### src/rtl/pulse_train_gen_pkg.sv
// Shared definitions for the pulse train generator: default field widths
// and the FSM state encoding.
package pulse_train_gen_pkg;

    localparam int unsigned WIDTH_W_DEF = 8;
    localparam int unsigned CNT_W_DEF   = 4;

    typedef enum logic [1:0] {
        ST_IDLE = 2'd0,
        ST_HIGH = 2'd1,
        ST_LOW  = 2'd2,
        ST_DONE = 2'd3
    } state_t;

endpackage

### src/rtl/phase_counter.sv
// Loadable, non-wrapping down-counter with a terminal-count flag.
//   clk, rst     : clock, asynchronous active-high reset
//   load         : load load_val (takes priority over dec)
//   load_val     : value to load
//   dec          : decrement by one; holds at zero
//   last_c       : combinational flag, count is at its final step (<= 1)
module phase_counter #(
    parameter int unsigned W = 8
) (
    input  logic         clk,
    input  logic         rst,
    input  logic         load,
    input  logic [W-1:0] load_val,
    input  logic         dec,
    output logic         last_c
);

    logic [W-1:0] count;

    // Down-count; saturates at zero instead of wrapping.
    always_ff @(posedge clk or posedge rst) begin
        if (rst) begin
            count <= '0;
        end else if (load) begin
            count <= load_val;
        end else if (dec && (count != '0)) begin
            count <= count - W'(1);
        end
    end

    assign last_c = (count <= W'(1));

endmodule

### src/rtl/pulse_train_gen.sv
// Generates a train of n_pulses pulses, each width clocks high separated by
// gap clocks low, followed by a one-cycle done strobe.
//   clk, rst  : clock, asynchronous active-high reset
//   start     : request a train (accepted only in IDLE, abort has priority)
//   abort     : terminate any train in progress
//   width     : high time per pulse in clocks (0 treated as 1)
//   gap       : low time between pulses in clocks (0 treated as 1)
//   n_pulses  : number of pulses (0 gives an immediate done)
//   pulse     : registered pulse train
//   busy      : registered, high while a train is in progress
//   done      : registered one-cycle strobe on normal completion
module pulse_train_gen
    import pulse_train_gen_pkg::*;
#(
    parameter int unsigned WIDTH_W = WIDTH_W_DEF,
    parameter int unsigned CNT_W   = CNT_W_DEF
) (
    input  logic               clk,
    input  logic               rst,
    input  logic               start,
    input  logic               abort,
    input  logic [WIDTH_W-1:0] width,
    input  logic [WIDTH_W-1:0] gap,
    input  logic [CNT_W-1:0]   n_pulses,
    output logic               pulse,
    output logic               busy,
    output logic               done
);

    state_t             state;
    logic [WIDTH_W-1:0] width_lat;
    logic [WIDTH_W-1:0] gap_lat;

    logic               start_ok_c;
    logic [WIDTH_W-1:0] width_eff_c;
    logic [WIDTH_W-1:0] gap_eff_c;

    logic               ph_load_c;
    logic [WIDTH_W-1:0] ph_val_c;
    logic               ph_dec_c;
    logic               ph_last_c;
    logic               pc_load_c;
    logic               pc_dec_c;
    logic               pc_last_c;

    assign start_ok_c  = (state == ST_IDLE) && start && !abort;
    assign width_eff_c = (width == '0) ? WIDTH_W'(1) : width;
    assign gap_eff_c   = (gap == '0) ? WIDTH_W'(1) : gap;

    // Counter control: load the phase timer on each phase entry, otherwise
    // tick it; the pulse counter ticks once at the end of every high phase.
    always_comb begin
        ph_load_c = 1'b0;
        ph_val_c  = width_lat;
        ph_dec_c  = 1'b0;
        pc_load_c = 1'b0;
        pc_dec_c  = 1'b0;
        if (start_ok_c) begin
            ph_load_c = 1'b1;
            ph_val_c  = width_eff_c;
            pc_load_c = 1'b1;
        end else if (!abort) begin
            case (state)
                ST_HIGH: begin
                    if (ph_last_c) begin
                        pc_dec_c = 1'b1;
                        if (!pc_last_c) begin
                            ph_load_c = 1'b1;
                            ph_val_c  = gap_lat;
                        end
                    end else begin
                        ph_dec_c = 1'b1;
                    end
                end
                ST_LOW: begin
                    if (ph_last_c) begin
                        ph_load_c = 1'b1;
                        ph_val_c  = width_lat;
                    end else begin
                        ph_dec_c = 1'b1;
                    end
                end
                default: ;
            endcase
        end
    end

    phase_counter #(.W(WIDTH_W)) u_phase_timer (
        .clk      (clk),
        .rst      (rst),
        .load     (ph_load_c),
        .load_val (ph_val_c),
        .dec      (ph_dec_c),
        .last_c   (ph_last_c)
    );

    phase_counter #(.W(CNT_W)) u_pulse_counter (
        .clk      (clk),
        .rst      (rst),
        .load     (pc_load_c),
        .load_val (n_pulses),
        .dec      (pc_dec_c),
        .last_c   (pc_last_c)
    );

    // Train sequencer; outputs are registered alongside the state.
    always_ff @(posedge clk or posedge rst) begin
        if (rst) begin
            state     <= ST_IDLE;
            pulse     <= 1'b0;
            busy      <= 1'b0;
            done      <= 1'b0;
            width_lat <= '0;
            gap_lat   <= '0;
        end else if (abort) begin
            state <= ST_IDLE;
            pulse <= 1'b0;
            busy  <= 1'b0;
            done  <= 1'b0;
        end else begin
            case (state)
                ST_IDLE: begin
                    done <= 1'b0;
                    if (start) begin
                        width_lat <= width_eff_c;
                        gap_lat   <= gap_eff_c;
                        if (n_pulses == '0) begin
                            state <= ST_DONE;
                            pulse <= 1'b0;
                            busy  <= 1'b0;
                            done  <= 1'b1;
                        end else begin
                            state <= ST_HIGH;
                            pulse <= 1'b1;
                            busy  <= 1'b1;
                        end
                    end
                end
                ST_HIGH: begin
                    if (ph_last_c) begin
                        pulse <= 1'b0;
                        if (pc_last_c) begin
                            // Last pulse: no trailing gap.
                            state <= ST_DONE;
                            busy  <= 1'b0;
                            done  <= 1'b1;
                        end else begin
                            state <= ST_LOW;
                            busy  <= 1'b1;
                        end
                    end
                end
                ST_LOW: begin
                    if (ph_last_c) begin
                        state <= ST_HIGH;
                        pulse <= 1'b1;
                        busy  <= 1'b1;
                    end
                end
                ST_DONE: begin
                    state <= ST_IDLE;
                    pulse <= 1'b0;
                    busy  <= 1'b0;
                    done  <= 1'b0;
                end
                default: begin
                    state <= ST_IDLE;
                    pulse <= 1'b0;
                    busy  <= 1'b0;
                    done  <= 1'b0;
                end
            endcase
        end
    end

endmodule

### config.mk
export PLATFORM = ihp-sg13g2
export DESIGN_NAME = pulse_train_gen
export DESIGN_NICKNAME = d
export VERILOG_FILES = /design/src/rtl/pulse_train_gen_pkg.sv /design/src/rtl/phase_counter.sv /design/src/rtl/pulse_train_gen.sv
export SDC_FILE = /design/constraint.sdc
export NUM_CORES = 1
export LEC_CHECK = 0
export BUFFER_PORTS_ARGS = -buffer_cell sg13g2_buf_2
export CAP_MARGIN = 5
export CELL_PAD_IN_SITES_DETAIL_PLACEMENT = 1
export CELL_PAD_IN_SITES_GLOBAL_PLACEMENT = 1
export CORE_UTILIZATION = 49
export CTS_BUF_LIST = sg13g2_buf_16
export CTS_CLUSTER_SIZE = 6
export DETAILED_ROUTE_END_ITERATION = 8
export GPL_ROUTABILITY_DRIVEN = 0
export HOLD_SLACK_MARGIN = 0.08
export PLACE_DENSITY_LB_ADDON = 0.25
export REMOVE_ABC_BUFFERS = 1
export SLEW_MARGIN = 10
export SYNTH_ARGS = -nofsm -noshare
export SYNTH_HDL_FRONTEND = slang
export SYNTH_SLANG_ARGS = --single-unit
export TNS_END_PERCENT = 20
### constraint.sdc
create_clock -name clk -period 3.45 [get_ports clk]
set_input_delay 0.8625 -clock clk [delete_from_list [all_inputs] [get_ports clk]]
set_output_delay 0.8625 -clock clk [all_outputs]
set_load 0.02 [all_outputs]
## Word level (Yosys, flattened, before mapping)

Index checks and enable logic that the tools add are counted.
W data, S select, Z words.

- Equal/unequal tests: 7
- $add $sub $neg: 2
- Reduce and logical (&&, ||, !) cells: 18
- Mux-type cells: 47
- Bitwise gates (word level): 1
- Order comparisons: 2

Operator list:

| cell | count |
|---|---|
| $mux W8 | 9 |
| $mux W1 | 26 |
| $logic_not A8 Y1 | 2 |
| $ne A3 B3 Y1 const B | 4 |
| $mux W2 | 5 |
| $reduce_and A3 Y1 | 3 |
| $le A8 B1 Y1 const B | 1 |
| $mux W4 | 2 |
| $pmux W1 S4 | 2 |
| $pmux W2 S4 | 1 |
| $reduce_bool A4 Y1 | 2 |
| $reduce_bool A8 Y1 | 1 |
| $sub A8 B1 Y8 const B | 1 |
| $eq A2 B2 Y1 const B | 2 |
| $le A4 B1 Y1 const B | 1 |
| $logic_and A1 B1 Y1 | 4 |
| $logic_not A4 Y1 | 1 |
| $reduce_bool A2 Y1 | 2 |
| $sub A4 B1 Y4 const B | 1 |
| $pmux W1 S3 | 1 |
| $eq A2 B1 Y1 const B | 1 |
| $logic_not A2 Y1 | 1 |
| $pmux W1 S2 | 1 |
| $reduce_or A2 Y1 | 1 |
| 2 further kinds | 2 |

- Logic and storage cells: 85
- Bits in registers: 33
- Output and inout port bits: 3
- Bits of input ports: 24

## Depth between registers and ports, before layout

- Depth in word-level cells: 8
- Mapped depth: 7
- Depth with buffers taken out: 5

## Modules after synthesis

Synthesis repeated with hierarchy kept, for this count alone.

- Cell total of the unflattened synthesis: 192
- Area total of the unflattened synthesis: 3438.0 µm²

Modules (own cells, without submodules):

| module | sequential area each (µm²) | area each (µm²) | times used | cells each |
|---|---|---|---|---|
| pulse_train_gen | 1028.8 | 2159.1 | 1 | 109 |
| phase_counter (u_phase_timer) | 391.9 | 872.5 | 1 | 58 |
| phase_counter (u_pulse_counter) | 196.0 | 406.4 | 1 | 25 |

## Worst setup path after synthesis

No wires, ideal clock.

- Kind: input port to flip-flop
- Start: input port start
- End: register u_pulse_counter.count[3]
- Required time: 3.333 ns
- Stages: 5
- Buffers on the path: 2
- Arrival: 1.523 ns
- Path slack: 1.810 ns
- Library setup time: 0.117 ns
- Cell sequence: nor2b_1 > and2_1 > buf_2 > buf_1 > a21o_1

- Cells in the longest elaborated chain, start to end: 5

Ends and longest elaborated chain:

| what | line | RTL |
|---|---|---|
| from (decl) | pulse_train_gen.sv:20 | `input logic start,` |
| $logic_and A1 B1 Y1 (*) (2 in series) | pulse_train_gen.sv:46 | `assign start_ok_c = (state == ST_IDLE) && start && !abort;` |
| $mux W1 | pulse_train_gen.sv:58 | `if (start_ok_c) begin` |
| $logic_and A1 B1 Y1 | phase_counter.sv:26 | `end else if (dec && (count != '0)) begin` |
| $reduce_bool A2 Y1 (no source line) | - |  |
| to (signal assigned) | phase_counter.sv:25 | `count <= load_val;` |
| to (signal assigned) | phase_counter.sv:27 | `count <= count - W'(1);` |
| to (decl) | phase_counter.sv:18 | `logic [W-1:0] count;` |

Every way passes the cells marked *; elsewhere a longest branch is shown, timed or not.
A chain may end at the register's enable or synchronous reset.

## Final worst setup path

- Start: input port start
- End: register u_phase_timer.count[3]

- Cells in the longest elaborated chain, start to end: 5

Ends and longest elaborated chain:

| what | line |
|---|---|
| $logic_and A1 B1 Y1 (*) (2 in series) | pulse_train_gen.sv:46 |
| $mux W1 | pulse_train_gen.sv:58 |
| $logic_and A1 B1 Y1 | phase_counter.sv:26 |
| $reduce_bool A2 Y1 (no source line) | - |
| to (signal assigned) | phase_counter.sv:25 |
| to (signal assigned) | phase_counter.sv:27 |
| to (decl) | phase_counter.sv:18 |

Marked as above.

==> out/qor.yml <==
setup_path:
  crit_required_ps: 3490
  worst_r2r_path_depth: 6
  worst-path-max-fanout: 8
  worst_setup_path_startpoint: "start"
  crit_path_end_kind: "flip-flop"
  timing.critical_path.arrival_ps: 1930
  critPathKind: "input port to flip-flop"
  r2r-start: "state[0]$_DFFE_PP0P_"
  critical_path.startpoint_type: "input port"
power_and_ir_drop:
  p_switching_w: 0.0002935
  leakagePower_nw: 158.5
  internal-power_w: 0.001099
  peakVddDrop_mv: 4.336
  power.share.switching_pct: 21.08
  power.clock.fraction_pct: 37.8
  powerDensity_nw_per_um2: 349.8
  p_comb_share_pct: 13.4
  share_of_total_power_in_sequential_cells_pct: 48.8
clocking:
  clock_tree.buffer_depth: 2
  cts.sinks: 33
  cts_setup_buffers: 0
  clock_tree_from_tritoncts: "done"
  post_cts.resized_instances: 0
  clkLatencyLatePin_ps: 160
  holdBufCountCts: 0
  clk_transition_reported_paths_ps: 20
  cts-htree-levels: 3
  clk_root_buffer_cell: "sg13g2_buf_16"
  cts_inserted_buffers: 9
floorplanning:
  core_sq_um: 6477
  placementRows: 21
  die_width_um: 117.1
  floorplan.die.height_um: 117.1
  io_pins: 27
  die_area_sq_um: 13710
  tapCellCount: 0
  initial_utilization_pct: 50.95
sta:
  finalHoldViolations: 0
  tightestPinTransition_ps: 533.7
  timing_max_transition_violations_final: 0
  grt_setup_unrepaired: "no"
  finalSetupViolCount: 0
  final.period_utilization_pct: 54.93
  finalCriticalPeriod_ps: 1895
  slew_headroom_pct: 78.71
  drv_fanout: 0
  clock_tree_skew_after_final_layout_ps: 1.463
  fmax_mhz: 527.7
  tns_ps: 0
yosys:
  ys_types: 30
  synth.yosys.seq_area_share_pct: 48.99
  syn_area_sq_um: 3300
  synth.yosys.warnings: 1
  simple_gate_share_of_the_synthesized_area_pct: 21.22
  syn-instance-count: 200
  yosys-mux-area-fraction_pct: 4.948
  ys_dominant_reg_cell: "sg13g2_dfrbpq_1"
  synth_compound_area_share_pct: 18.80
  largest_family_of_logic_cells_by_synthesized_area: "simple AND/OR/NAND/NOR gates"
  post_synth_xor_area_fraction_pct: 1.759
  post_synthesis_area_per_instance_sq_um: 16.50
  yosys_register_bits: 33
detailed_routing:
  drc_errors: 0
  drt-pass1-iter-count: 4
  avgRoutedWirePerCell_um: 29.49
  wirelength_um: 7225
  drt_iter0_drc: 107
  antenna_violating_nets_post_route: 0
  drt-vias-per-instance: 6.841
  total_vias_in_the_final_route: 1676
placed_design:
  io_buffers: 26
  estimated_wirelength_of_the_detail_placed_design_um: 5372
global_routing:
  grt_pass1_vias: 1713
  grt_start_max_net_pins: 9
  grt.overflow.total: 0
  grtUsageTotal_pct: 7.551
  initial_antenna_violation_count: 0
  grt_pass1_wl_um: 11390
final_layout:
  syn_to_final_growth_pct: 20.62
  antenna-diode-count: 0
  number_of_nets_in_the_layout: 264
  drive_gt1_share_pct: 17.14
  final_core_utilization_pct: 61.46
worst_hold_path:
  hp-class: "flip-flop to flip-flop"
  min_path_cells: 2
  min-delay-start: "width_lat[2]$_DFFE_PP0P_"
run_status:
  run_status: "completed"
job:
  max_cap_violations: 0
-- power groups by stage --
stage | registers (W) | logic, W | clock network (W)
2_1_floorplan | 0.000670 | 0.000123 | 0
3_3_place_gp | 0.000676 | 0.000173 | 0
3_5_place_dp | 0.000682 | 0.000180 | 0
4_1_cts | 0.000680 | 0.000185 | 0.000531
5_1_grt | 0.000687 | 0.000207 | 0.000550
6_report | 0.000680 | 0.000186 | 0.000527
-- worst max-delay path, cell delays in order --
cell and delay, ps:
sg13g2_buf_2 70, sg13g2_nor2b_1 150, sg13g2_and2_1 230, sg13g2_buf_1 220, sg13g2_a21oi_2 120, sg13g2_a221oi_1 170, sg13g2_nand2b_1 100
-- stage by stage --
| step | cells | cell area, sq um | total power, W | hold slack, ps | setup slack (ps) |
|---|---|---|---|---|---|
| after global routing | 245 | 3981 | 0.001444 | 311.3 | 1470 |
| after floorplan | 192 | 3219 | 0.0007939 | 260.4 | 1591 |
| final | 245 | 3981 | 0.001393 | 297.3 | 1555 |
| after global placement | 229 | 3534 | 0.0008487 | 271.4 | 1446 |
| after CTS | 245 | 3981 | 0.001396 | 295.1 | 1595 |
| after detailed placement | 229 | 3534 | 0.0008612 | 278.5 | 1437 |
-- cells in the mapped netlist, drive strengths merged (3+ instances only) --
cell type / count / area share, %
nor4: 6 / 2.6
inv: 11 / 1.8
a21o: 3 / 1.2
dfrbpq: 33 / 49
xnor2: 4 / 1.8
nor2b: 5 / 1.4
a22oi: 6 / 2.0
mux2: 9 / 4.9
nand2b: 13 / 3.7
a221oi: 9 / 4.0
nor3: 7 / 2.4
buf: 8 / 2.5
nand2: 21 / 4.6
nor2: 12 / 2.6
a21oi: 13 / 3.7
o21ai: 29 / 8.0
-- cells by family after synthesis --
group / count (synthesis)
multiplexers: 9
buffers and inverters: 19
flip-flops: 33
XOR/XNOR: 4
AO/OA/AOI/OAI: 60
AND/OR/NAND/NOR: 75
-- cell usage in the layout, fill, tap and decap left out, drive strengths merged, types with 2 or more instances in the layout --
cell,instances
nand2b,13
buf,46
nand2,21
or2,2
xnor2,4
dfrbpq,33
nor3,7
o21ai,29
and2,2
or4,2
nor2,12
a21oi,13
nor2b,5
nor4,6
a22oi,6
inv,18
nand3b,2
a221oi,9
a21o,3
mux2,9
-- path summary, 6_finish.rpt --
| path | endpoint | slack, ps |
|---|---|---|
| max | u_phase_timer.count[3]$_DFFE_PP0P_ | 1550 |
| min | width_lat[2]$_DFFE_PP0P_ | 300 |
| max reg2reg | u_phase_timer.count[4]$_DFFE_PP0P_ | 1800 |
| min reg2reg | width_lat[2]$_DFFE_PP0P_ | 300 |
| max in group asynchronous | width_lat[3]$_DFFE_PP0P_ | 1910 |
| min in group asynchronous | gap_lat[1]$_DFFE_PP0P_ | 1060 |
-- cell type report --
type | instances | area, sq um
Fill cell | 424 | 2497
Sequential cell | 33 | 1617
Multi-Input combinational cell | 148 | 1542
Clock buffer | 9 | 408.2
Timing Repair Buffer | 37 | 315.7
Inverter | 11 | 59.88
Clock inverter | 7 | 38.10
-- sequential cells by signal, indices dropped and copies added, names as in the netlist --
| register | cells |
|---|---|
| u_phase_timer.count | 8 |
| done | 1 |
| width_lat | 8 |
| pulse | 1 |
| gap_lat | 8 |
| busy | 1 |
| state | 2 |
| u_pulse_counter.count | 4 |
-- per-layer routing --
metal	global-route usage [%]	vias up	wire, um
Metal5	0	-	11
Metal1	-	832	-
Metal3	10.49	46	2992
Metal2	20.86	796	4010
Metal4	0.2781	2	212
Note: power is estimated with default switching activity, not from simulation.
